`src/rtl/alu_seq_ctrl.sv`:
```
// Accumulator sequencer for the 16-bit combinational ALU.
// Accepts commands, iterates ALU passes, returns result and flags.
module alu_seq_ctrl #(
  parameter int WIDTH = 16,
  parameter int CNT_W = 4
) (
  input  logic             clk,
  input  logic             rst_n,
  input  logic             cmd_valid,
  output logic             cmd_ready,
  input  logic [2:0]       cmd_op,
  input  logic [WIDTH-1:0] cmd_operand,
  input  logic [CNT_W-1:0] cmd_count,
  output logic [1:0]       alu_control,
  output logic [WIDTH-1:0] alu_a,
  output logic [WIDTH-1:0] alu_b,
  input  logic [WIDTH-1:0] alu_result,
  input  logic             alu_cb,
  output logic             rsp_valid,
  input  logic             rsp_ready,
  output logic [WIDTH-1:0] rsp_data,
  output logic             rsp_cb,
  output logic             rsp_cb_any,
  output logic             rsp_err
);

  typedef enum logic [1:0] {
    IDLE,
    EXEC,
    RESP
  } state_t;

  state_t           state;
  logic [WIDTH-1:0] acc;
  logic [CNT_W-1:0] cnt;
  logic             use_cb;

  logic       accept;
  logic       is_load;
  logic       is_clr;
  logic       is_alu;
  logic       is_arith;
  logic [1:0] ctrl_map;

  assign accept   = cmd_valid && cmd_ready;
  assign rsp_data = acc;

  always_comb begin
    is_load  = 1'b0;
    is_clr   = 1'b0;
    is_alu   = 1'b0;
    is_arith = 1'b0;
    ctrl_map = 2'b00;
    unique case (cmd_op)
      3'b000: is_load = 1'b1;
      3'b001: begin
        is_alu   = 1'b1;
        is_arith = 1'b1;
        ctrl_map = 2'b00;
      end
      3'b010: begin
        is_alu   = 1'b1;
        ctrl_map = 2'b01;
      end
      3'b011: begin
        is_alu   = 1'b1;
        ctrl_map = 2'b10;
      end
      3'b100: begin
        is_alu   = 1'b1;
        is_arith = 1'b1;
        ctrl_map = 2'b11;
      end
      3'b101: is_clr = 1'b1;
      default: ;
    endcase
  end

  always_ff @(posedge clk) begin
    if (!rst_n) begin
      state       <= IDLE;
      acc         <= '0;
      cnt         <= '0;
      use_cb      <= 1'b0;
      cmd_ready   <= 1'b0;
      rsp_valid   <= 1'b0;
      rsp_cb      <= 1'b0;
      rsp_cb_any  <= 1'b0;
      rsp_err     <= 1'b0;
      alu_control <= 2'b00;
      alu_a       <= '0;
      alu_b       <= '0;
    end else begin
      unique case (state)
        IDLE: begin
          cmd_ready <= 1'b1;
          if (accept) begin
            cmd_ready  <= 1'b0;
            rsp_cb     <= 1'b0;
            rsp_cb_any <= 1'b0;
            rsp_err    <= 1'b0;
            if (is_alu) begin
              state       <= EXEC;
              cnt         <= cmd_count;
              use_cb      <= is_arith;
              alu_control <= ctrl_map;
              alu_a       <= acc;
              alu_b       <= cmd_operand;
            end else begin
              state     <= RESP;
              rsp_valid <= 1'b1;
              if (is_load) acc <= cmd_operand;
              else if (is_clr) acc <= '0;
              else rsp_err <= 1'b1;
            end
          end
        end
        EXEC: begin
          // alu_a tracks acc so the next pass sees the updated value
          acc   <= alu_result;
          alu_a <= alu_result;
          cnt   <= cnt - 1'b1;
          if (use_cb) begin
            rsp_cb     <= alu_cb;
            rsp_cb_any <= rsp_cb_any | alu_cb;
          end
          if (cnt == '0) begin
            state     <= RESP;
            rsp_valid <= 1'b1;
          end
        end
        RESP: begin
          if (rsp_ready) begin
            state     <= IDLE;
            rsp_valid <= 1'b0;
            cmd_ready <= 1'b1;
          end
        end
        default: state <= IDLE;
      endcase
    end
  end

endmodule

```
`config.mk`:
```
export PLATFORM = asap7
export DESIGN_NAME = alu_seq_ctrl
export DESIGN_NICKNAME = d
export VERILOG_FILES = /design/src/rtl/alu_seq_ctrl.sv
export SDC_FILE = /design/constraint.sdc
export NUM_CORES = 1
export LEC_CHECK = 0
export ABC_AREA = 1
export CAP_MARGIN = 20
export CORE_ASPECT_RATIO = 0.9
export CORE_UTILIZATION = 65
export CORNER = TC
export CTS_BUF_LIST = BUFx8_ASAP7_75t_R
export CTS_CLUSTER_SIZE = 12
export DETAILED_ROUTE_END_ITERATION = 8
export DONT_BUFFER_PORTS = 1
export PLACE_DENSITY = 0.9
export SLEW_MARGIN = 20
export SYNTH_ARGS = -nofsm -noshare
export SYNTH_HDL_FRONTEND = slang
export SYNTH_SLANG_ARGS = --single-unit
```
`constraint.sdc`:
```
# times in ps, capacitances in fF
create_clock -name clk -period 260 [get_ports clk]
set_clock_uncertainty 5 [all_clocks]
set_input_delay 52 -clock clk [delete_from_list [all_inputs] [get_ports clk]]
set_output_delay 52 -clock clk [all_outputs]
set_load 3 [all_outputs]
```
# [Word-level counts from Yosys, hierarchy flattened]
# Cells that the tools add are included.
[op_classes] n_reduce_logical=17 n_mul=0 eq_ne=14 magnitude_cmp=0 n_mux=37 bitwise=1 n_div=0 shifts=0 add_sub_neg=1
[ops] cell="16-bit two-way mux" count=6
[ops] cell="16-bit one-hot mux with 2 select lines" count=2
[ops] cell="1-bit two-way mux" count=16
[ops] cell="2-bit inequality test (second input constant)" count=6
[ops] cell="2-bit one-hot mux with 3 select lines" count=2
[ops] cell="3-bit AND reduction" count=4
[ops] cell="2-bit two-way mux" count=4
[ops] cell="4-bit two-way mux" count=2
[ops] cell="4-bit one-hot mux with 2 select lines" count=1
[ops] cell="3-bit by 2-bit equality test with 1-bit output (second input constant)" count=2
[ops] cell="3-bit equality test (second input constant)" count=2
[ops] cell="1-bit one-hot mux with 2 select lines" count=3
[ops] cell="5-bit AND reduction" count=1
[ops] cell="4-bit logical NOT" count=1
[ops] cell="2-bit AND reduction" count=2
[ops] cell="4-bit AND reduction" count=1
[ops] cell="2-bit nonzero test" count=2
[ops] cell="4-bit OR reduction" count=1
[ops] cell="4-bit by 1-bit subtractor with 4-bit output (second input constant)" count=1
[ops] cell="3-bit by 1-bit equality test with 1-bit output (second input constant)" count=1
[ops] cell="3-bit logical NOT" count=1
[ops] cell="3-bit inequality test (second input constant)" count=1
[ops] cell="1-bit one-hot mux with 3 select lines" count=1
[ops] cell="3-bit nonzero test" count=1
[ops] cell="other kinds (6)" count=6
[totals] register_bits=62 romBits=0 wordCells=82 mem_count=0 latchBits=0 mem_bits_rw=0 output_inout_bits=55

# [Depth between registers and ports, before layout]
# Gate-level depths: netlist of the first run.
[depth] depth_word=7 mapped_depth=8

# [Worst setup path before layout of the first run]
# OpenSTA, ideal clock, no wires.
[synth_timing] path_type="flip-flop to flip-flop" startpoint="register state[0]" endpoint="register acc[12] (netlist: rsp_data[12])" setup_ps=20.5 stages_incl_launch_ff=8 setup_slack_ps=9.1 t_required_ps=234.5 arrival_time_ps=225.4 synth_period_minus_slack_ps=250.9 path_cell_list="DFFHQNx1 -> AND2x4 -> NAND2x2 -> AND2x4 -> OAI21x1 -> BUFx4f -> AND2x2 -> NOR2x2"
[synth_between] elab_chain_cells=3 elab_cells_between_ends=8
[synth_lines] element="start: declaration" line="33" rtl="state_t state;"
[synth_lines] element="start signal: assignment" line="81" rtl="state <= IDLE;"
[synth_lines] element="start signal: assignment" line="103" rtl="state <= EXEC;"
[synth_lines] element="start signal: assignment" line="110" rtl="state <= RESP;"
[synth_lines] element="2-bit logical NOT / 2-bit by 1-bit equality test with 1-bit output (equally long branches)" line="94" rtl="unique case (state)"
[synth_lines] element="3-bit inequality test (no line) (tied with other cells)"
[synth_lines] element="4-bit AND reduction (no line)"
[synth_lines] element="end signal: assignment" line="112" rtl="if (is_load) acc <= cmd_operand;"
[synth_lines] element="end signal: assignment" line="120" rtl="acc <= alu_result;"
[synth_lines] element="end: declaration" line="34" rtl="logic [WIDTH-1:0] acc;"
# Parallel ways exist; a longest one is shown, timed or not.
# A chain may end at the register's enable or synchronous reset.

# [Final worst setup path of the first run]
[layout_timing] startpoint="register state[1]" endpoint="register alu_a[12]"
[layout_between] elab_chain_cells=3 elab_cells_between_ends=7
[layout_lines] element="2-bit by 1-bit equality test with 1-bit output / 2-bit logical NOT (equally long branches)" line="94"
[layout_lines] element="2-bit nonzero test (no line) / 2-bit inequality test (equally long branches)"
[layout_lines] element="3-bit AND reduction (no line)"
[layout_lines] element="end signal: assignment" line="121" rtl="alu_a <= alu_result;"
[layout_lines] element="end: declaration" line="15" rtl="output logic [WIDTH-1:0] alu_a,"
# Parallel ways exist; a longest one is shown, timed or not.

==> impl.org, run 1 <==
** Setup path
- Of all nets on the critical path, the largest fanout is 18.
- FF-to-FF path depth :: 7
- For flop-to-flop paths, the worst setup slack is 5 ps.
- The most critical setup path has its startpoint at state[1].
- Data arrives at the worst endpoint at 289 ps.
- Critical Path Start Type :: flop
- In this run the critical register-to-register path is launched from state[1].
- Crit path to :: alu_a[12]
- Type of element capturing the critical path :: flop
- Required time of the critical path :: 294 ps
- The worst register-to-register path ends at alu_a[12].
- The critical path is of the reg2reg type.

** Route
- After detailed routing, the average wire length per cell comes to 1.85 um.
- # DRC :: 0
- After detailed routing, the number of vias per cell comes to 6.63.
- Number of iterations in the first detailed-routing pass :: 4
- The detail route stage leaves a number of antenna-violating nets equal to 0.
- Iteration-0 DRC Markers :: 84
- The final layout contains routed wiring with a total length of 977 um.
- The detailed router placed 3,509 vias in this run.

** Power
- Overall power after layout :: 0.896 mW
- Power Dens Cells :: 15,100 nW/um2
- Pleak :: 54.3 nW
- The worst-case IR drop observed on VDD is 4840 uV.

** Final layout
- The area growth from synthesis to layout is 7.05%.
- The finished cells cover 59.3 um2.
- Once layout is complete, the utilization of the core stands at 0.710.
- Count of antenna diodes in the layout :: 0
- Post-layout nets :: 504
- Highest-count cells in the layout ignoring fill and taps :: 67 x INVx1_ASAP7_75t_R, 62 x DFFHQNx1_ASAP7_75t_R, 58 x OAI21x1_ASAP7_75t_R
- The library cell used most frequently in the layout, excluding fill and tap cells, is INVx1_ASAP7_75t_R.
- Fraction of layout instances using a drive strength above 1 :: 0.372
- Finished Layout Cells :: 529

** CTS
- # clock sinks :: 62
- The H-tree generated during clock tree synthesis spans 3 levels.
- After clock tree synthesis, the clock-pin slew on the worst setup and hold paths is 15 ps.
- Clock insertion delay at the later pin of the skew report :: 52 ps
- TritonCTS created 9 clock buffers.
- Root Buffer :: BUFx8_ASAP7_75t_R
- Once the clock tree was built, the resizer swapped 0 gates to a different size.
- CTS tree :: built
- Max Buffers Root-to-Sink :: 2

** Synthesis
- The share of the Yosys chip area taken by registers is 0.326.
- Synthesis warning total :: 1
- Synthesis inferred 62 register bits.
- In this run the mean area of a mapped cell was 0.125 um2.
- Share of flip-flops with an asynchronous set or reset :: 0
- Synth Instances :: 445
- Net count after synthesis :: 489
- Netlist cell types :: 25
- Prevailing post-synth register cell :: DFFHQNx1_ASAP7_75t_R
- The cell area that synthesis handed to floorplanning was 55.4 um2.

** STA
- Post-route minimum period :: 255 ps
- Slew margin rel. :: 0.769
- In the finished design, the share of the clock period the worst path needs comes to 0.980.
- For the final routed database, the setup TNS stands at 0 ps.
- Final hold violation count :: 0
- F_max :: 3920 MHz
- RSZ-0062 raised after global routing :: no
- Setup violations remaining at the end of the flow were counted as 0.
- Slew at the pin with the worst max-slew slack :: 73.9 ps
- Fin. max-slew vios :: 0

** Floorplan
- The floorplan step defined a die boundary enclosing 126 um2.
- Initial standard-cell utilization of the core :: 0.663
- The core region is 83.5 um2.
- The die is 10.8 um tall.
- Pin placement for this block handled 99 I/O pins.
- FP Rows :: 32
- From left edge to right edge, the die measures 11.7 um.

** Global route
- Total routing usage reported by global routing :: 0.0971
- Final global-route overflow total :: 0
- Pin count of the biggest net entering global routing :: 53
- The first global-routing pass estimated 1.56 mm of wire.
- Vias in the first global route :: 3,416

** Status
- The flow ran to the end, and the final reports show no timing, DRC or antenna violations.

** Run
- Max-cap violations in this run came to 0.

** Placed design
- After detailed placement, the total cell area comes to 56.3 um2.
- The wire-length estimate of the detail-placed layout is 753 um.
- Placed Cells incl. Taps :: 499
- Quantity of I/O buffers inserted on ports :: 0
- Routability cong. :: 0.550

** Worst hold path
- The tightest min-delay check is of the in2reg type.
registers in the layout (all words and copies together) (netlist names):
signal / cells
rsp_cb_any: 1
use_cb: 1
rsp_data: 16
cnt: 4
state: 2
cmd_ready: 1
alu_control: 2
alu_a: 16
rsp_err: 1
alu_b: 16
rsp_cb: 1
rsp_valid: 1
logic make-up after synthesis:
kind of cell,Yosys count,synth area share
buffers and inverters,93,0.100
DFF,62,0.326
AOI/OAI and AO/OA,113,0.216
and+or+nand+nor,177,0.357
worst min-delay path by stage:
stage                   start        endpoint  slack, ps  depth (start not counted)
2_1_floorplan  alu_control[0]  alu_control[0]         46                          1
3_3_place_gp        rsp_valid       rsp_valid         48                          1
3_5_place_dp   alu_control[0]  alu_control[0]         48                          1
4_1_cts        cmd_operand[0]        alu_b[0]        0.4                          2
5_1_grt        cmd_operand[0]        alu_b[0]       0.02                          2
6_report       cmd_operand[6]        alu_b[6]          2                          2
worst max-delay path, stage by stage (launching register included):
cell and delay, ps:
DFFHQNx1_ASAP7_75t_R 67, AND2x4_ASAP7_75t_R 34, NAND2x2_ASAP7_75t_R 18, AND2x4_ASAP7_75t_R 24, OAI21x1_ASAP7_75t_R 19, BUFx6f_ASAP7_75t_R 33
AND2x4_ASAP7_75t_R 27, NOR2x2_ASAP7_75t_R 9
stage by stage:
step                hold slack, ps  setup WS (ps)
global placement              47.8           5.96
floorplan                     46.4           9.12
CTS                          0.360           3.99
finish                        1.91           5.07
detailed placement            48.2          0.877
global route                0.0235         0.0708
layout make-up:
class,instances,area (um2)
clock buffer,9,1.57
clock inverter,7,0.394
fill,413,24.2
inverter,69,3.12
multi-input combinational,290,31.8
sequential,62,18.1
tap,64,1.87
timing repair buffer,28,2.51
repair_timing:
item	CTS	global route
setup buffers	0	2
hold endpoints to repair	13	0
hold buffers	12	0
setup endpoints to repair	0	17
metal layers:
layer / wire [um] / global-route usage / vias up
M3: 420 / 0.168 / 218
M4: 96 / 0.0368 / 82
M1: - / - / 1408
M6: 0 / 0 / 0
M2: 364 / 0.216 / 1801
M7: 0 / 0 / -
M5: 95 / 0.0619 / 0
synthesized netlist by cell type, types with 3 or more instances:
library cell	number	area, um2
NAND2x2_ASAP7_75t_R	4	0.583
OA21x2_ASAP7_75t_R	5	0.510
BUFx2_ASAP7_75t_R	8	0.583
INVx1_ASAP7_75t_R	65	2.84
AND2x2_ASAP7_75t_R	51	4.46
DFFHQNx1_ASAP7_75t_R	62	18.1
AND2x4_ASAP7_75t_R	23	3.35
AO21x1_ASAP7_75t_R	40	3.50
BUFx6f_ASAP7_75t_R	4	0.583
AND3x1_ASAP7_75t_R	18	1.57
BUFx4_ASAP7_75t_R	3	0.306
BUFx4f_ASAP7_75t_R	6	0.700
NOR2x1_ASAP7_75t_R	27	2.36
NAND2x1_ASAP7_75t_R	10	0.875
AOI21x1_ASAP7_75t_R	9	1.05
BUFx3_ASAP7_75t_R	3	0.262
NOR2x2_ASAP7_75t_R	40	5.83
OAI21x1_ASAP7_75t_R	58	6.77
report_power, final:
group | switching [mW] | total (mW) | internal (mW)
sequential | 0.0210 | 0.357 | 0.336
combinational | 0.168 | 0.308 | 0.140
clock | 0.107 | 0.230 | 0.124
total | 0.296 | 0.896 | 0.600
No activity file was read; power rests on OpenSTA's default activity.
==> run 2, diff against run 1 <==
--- a/config.mk
+++ b/config.mk
@@ -5,7 +5,6 @@
 export SDC_FILE = /design/constraint.sdc
 export NUM_CORES = 1
 export LEC_CHECK = 0
-export ABC_AREA = 1
 export CAP_MARGIN = 20
 export CORE_ASPECT_RATIO = 0.9
 export CORE_UTILIZATION = 65
==> run 2 against run 1 <==
Compared with the run above: largest power group unchanged; non-clock buffer count down 9; critical path type unchanged; largest cell class unchanged; setup slack better by 0.37 ps; count of clock-buffer cells in the layout unchanged.
==> impl.org, run 2 <==
** STA
- Post-route minimum period :: 255 ps (-0.371 ps)
- Slew margin rel. :: 0.691 (-0.0780)
- Setup repair after global routing left no endpoint under its margin.
- Final total negative setup slack :: 0 ps (unchanged)
- The timing-limited maximum frequency came to 3930 MHz (+0.15%).
- The hold violation total from the final report was 0 (unchanged).
- The post-route clock period utilization is 0.979 (-0.00143).
- Setup violators final :: 0 (unchanged)
- The count of pins over their slew limit was 0 (unchanged).
- Slew at the pin with the worst max-slew slack :: 98.8 ps (+25.0 ps)

** Route
- The wire length the detailed router placed on M2 came to 369 um (+1.4%).
- Iteration-0 DRC Markers :: 121 (+44%)
- The final wirelength was 1.08 mm (+10%).
- Post-route ant nets :: 0 (unchanged)
- Number of iterations in the first detailed-routing pass :: 4 (unchanged)
- # DRC :: 0 (unchanged)
- Routed M4 length :: 182 um (+90%)
- The number of vias after detailed routing came to 3,701 (+5.5%).
- The wire length on M3 was 453 um (+7.9%).
- Via count normalized by instance count :: 8.17 (+23%)
- Routed length per instance :: 2.38 um (+29%)

** Floorplan
- Die X-Extent :: 11.4 um (-2.9%)
- The area enclosed by the die boundary is 119 um2 (-5.7%).
- Standard cell core area :: 78.2 um2 (-6.4%)
- Number of placed I/O pins :: 99 (unchanged)
- The standard-cell row count came to 31 (-3.1%).
- The starting utilization of the core area was 0.660 (-0.00371).
- Die height :: 10.5 um (-2.9%)

** Global route
- The via count of the first global-routing pass came to 3,357 (-1.7%).
- Total routing usage reported by global routing :: 0.111 (+0.0139)
- Final global-route overflow total :: 0 (unchanged)
- Pin count of the biggest net entering global routing :: 53 (unchanged)
- Global-route wire length before repair :: 1.67 mm (+7.2%)

** Final layout
- Most common cell after layout, fill and taps aside :: INVx1_ASAP7_75t_R
- Post-layout nets :: 430 (-15%)
- Synthesis-to-layout area growth :: 4.44%
- The library cells used most frequently in the layout, excluding fill and tap cells, are 80 x INVx1_ASAP7_75t_R, 61 x DFFHQNx1_ASAP7_75t_R, 38 x OA211x2_ASAP7_75t_R.
- Count of antenna diodes in the layout :: 0 (unchanged)
- Fraction of layout instances using a drive strength above 1 :: 0.263 (-0.109)
- Finished Core Util :: 0.689 (-0.0212)

** Setup path
- Type of element capturing the critical path :: flop
- Tracing the worst setup path back leads to its startpoint at state[0].
- Max stage delay on crit path :: 64 ps (-4 ps)
- Endpoint of the lowest-slack register-to-register path :: cnt[2]
- The required arrival time at the worst endpoint was 302 ps (+8 ps).
- R2r startpoint :: state[0]
- Critical Path Start Type :: flop
- Worst path slowest cell :: DFFHQNx1_ASAP7_75t_R
- Grouping stages by cell kind, the critical path spends the most delay in compound AO/OA/AOI/OAI gates.
- Cell with the most instances on the worst path :: OA211x2_ASAP7_75t_R
- FF-to-FF path depth :: 5 (-2)
- The critical path goes through INVx1 -> BUFx3 -> OA211x2 -> AO21x1 -> OA211x2.
- The arrival time of data at the critical path endpoint is 297 ps (+8 ps).
- CP Buf/Inv Count :: 2 (+1)
- Kind of critical path :: reg2reg
- Worst reg2reg setup slack :: 5 ps (about the same)
- The highest fanout seen on the critical path is 38 (+20).

** Synthesis
- After synthesis, the largest family of logic cells by area is compound AO/OA/AOI/OAI gates.
- The net count after synthesis came to 442 (-9.6%).
- Complex-gate fraction of the synthesized area :: 0.346 (+0.130)
- Share of flip-flops with an asynchronous set or reset :: 0 (unchanged)
- The count of warnings emitted by yosys was 1 (unchanged).
- Fraction of the mapped netlist area in adder cells :: 0 (unchanged)
- The fraction of synthesized cell area in xor and xnor cells was 0.00961 (+0.00961).
- Synth Instances :: 398 (-11%)
- The simple-gate share of the synthesized area came to 0.156 (-0.202).
- Ranking of synthesized cells by instance count :: 80 x INVx1_ASAP7_75t_R, 62 x DFFHQNx1_ASAP7_75t_R, 38 x OA211x2_ASAP7_75t_R
- The number of distinct standard cells referenced by the synthesized netlist was 30 (+20%).
- Mean post-synth cell area :: 0.130 um2 (+4.1%)
- Area of the mapped netlist :: 51.6 um2 (-6.9%)
- For this run, the leading register cell type out of synthesis is DFFHQNx1_ASAP7_75t_R.
- The largest total area in the synthesized netlist belongs to DFFHQNx1_ASAP7_75t_R.
- The proportion of netlist area held by the largest area contributor is 0.350 (+0.0242).
- Number of flip-flops and latches in the synthesized netlist :: 62 (unchanged)
- Count leader, synth :: INVx1_ASAP7_75t_R
- The sequential fraction of the synthesis area was 0.350 (+0.0242).
- Leading cell types by total area after synthesis :: DFFHQNx1_ASAP7_75t_R 35%, OA211x2_ASAP7_75t_R 8.6%, AO31x2_ASAP7_75t_R 7.7%

** CTS
- The deepest level of the CTS H-tree came to 3 (unchanged).
- The maximum buffer depth of the clock tree is 2 (unchanged).
- The number of buffers added by the clock tree synthesis step is 9 (unchanged).
- Clock insertion delay at the later pin of the skew report :: 53 ps (about the same)
- The tree is rooted in a BUFx8_ASAP7_75t_R.
- TritonCTS built the clock tree.
- The number of sinks on the clock net came to 62 (unchanged).
- Clock Pin Slew Worst Setup and Hold Paths :: 16 ps (about the same)

** Power
- Pleak :: 44.9 nW (-17%)
- Power Dens Cells :: 15,400 nW/um2 (+2.0%)
- The maximum ir drop on the vdd rail came to 4820 uV (-0.41%).

** Run
- Max-cap violations :: 0 (unchanged)

** Status
- Status :: finished clean

** Worst hold path
- The startpoint identified for the worst hold timing path is rst_n.
- The worst hold path cell count was 1 (-1).
- Tightest Hold Check Type :: in2reg
- For hold timing, the worst endpoint is cnt[0].

** Placed design
- The routability-driven placement congestion ratio was 0.566 (+3.0%).
- Detailed-placement wirelength estimate :: 789 um (+4.8%)
- The number of buffers added on ports was 0 (unchanged).
-- run 2: logic make-up after synthesis --
logic type,count (synthesis)
AND/OR/NAND/NOR,81
buffers and inverters,122
XOR/XNOR,3
flip-flops,62
AO/OA/AOI/OAI,130
-- run 2: timing repair --
action | CTS | global route
hold buffers | 1 | 0
endpoints found under the setup margin | 0 | 12
endpoints found under the hold margin | 3 | 0
gates resized for setup | 0 | 2
setup buffers | 0 | 0
-- run 2: worst max-delay path by stage --
stage              endpoint  slack, ps  cells past startpoint
2_1_floorplan  rsp_data[15]          4                      6
3_3_place_gp    rsp_data[8]         14                      5
3_5_place_dp   rsp_data[15]         10                      4
4_1_cts        rsp_data[12]          8                      5
5_1_grt            alu_a[4]          1                      5
6_report             cnt[2]          5                      5
-- run 2: layout make-up --
type / count / area, um2
multi-input combinational: 214 / 26.4
tap: 62 / 1.81
inverter: 80 / 3.50
sequential: 62 / 18.1
timing repair buffer: 19 / 1.94
clock inverter: 7 / 0.598
fill: 386 / 24.3
clock buffer: 9 / 1.57
-- run 2: routing by layer --
| layer | up-vias | track usage | part of all wire |
|---|---|---|---|
| M7 | - | 0 | 0 |
| M2 | 1912 | 0.247 | 0.34 |
| M3 | 325 | 0.193 | 0.42 |
| M1 | 1388 | - | - |
| M4 | 76 | 0.0679 | 0.17 |
| M5 | 0 | 0.0431 | 0.067 |
| M6 | 0 | 0 | 0 |
-- run 2: power breakdown --
group          internal [mW]  leakage [nW]  switching, mW
Sequential             0.331          13.8         0.0207
Clock                  0.130          2.84          0.121
Combinational         0.0894          28.2          0.138
-- run 2: metrics by stage --
stage	area (um2)	hold slack (ps)	std cells	total power, mW	worst slack, ps
floorplan	51.6	51.5	398	0.574	4.37
global placement	51.6	53.7	436	0.582	14.4
detailed placement	51.6	53.2	436	0.585	9.67
CTS	53.8	1.43	453	0.830	8.14
global route	53.9	0.834	453	0.852	1.47
finish	53.9	1.15	453	0.830	5.44
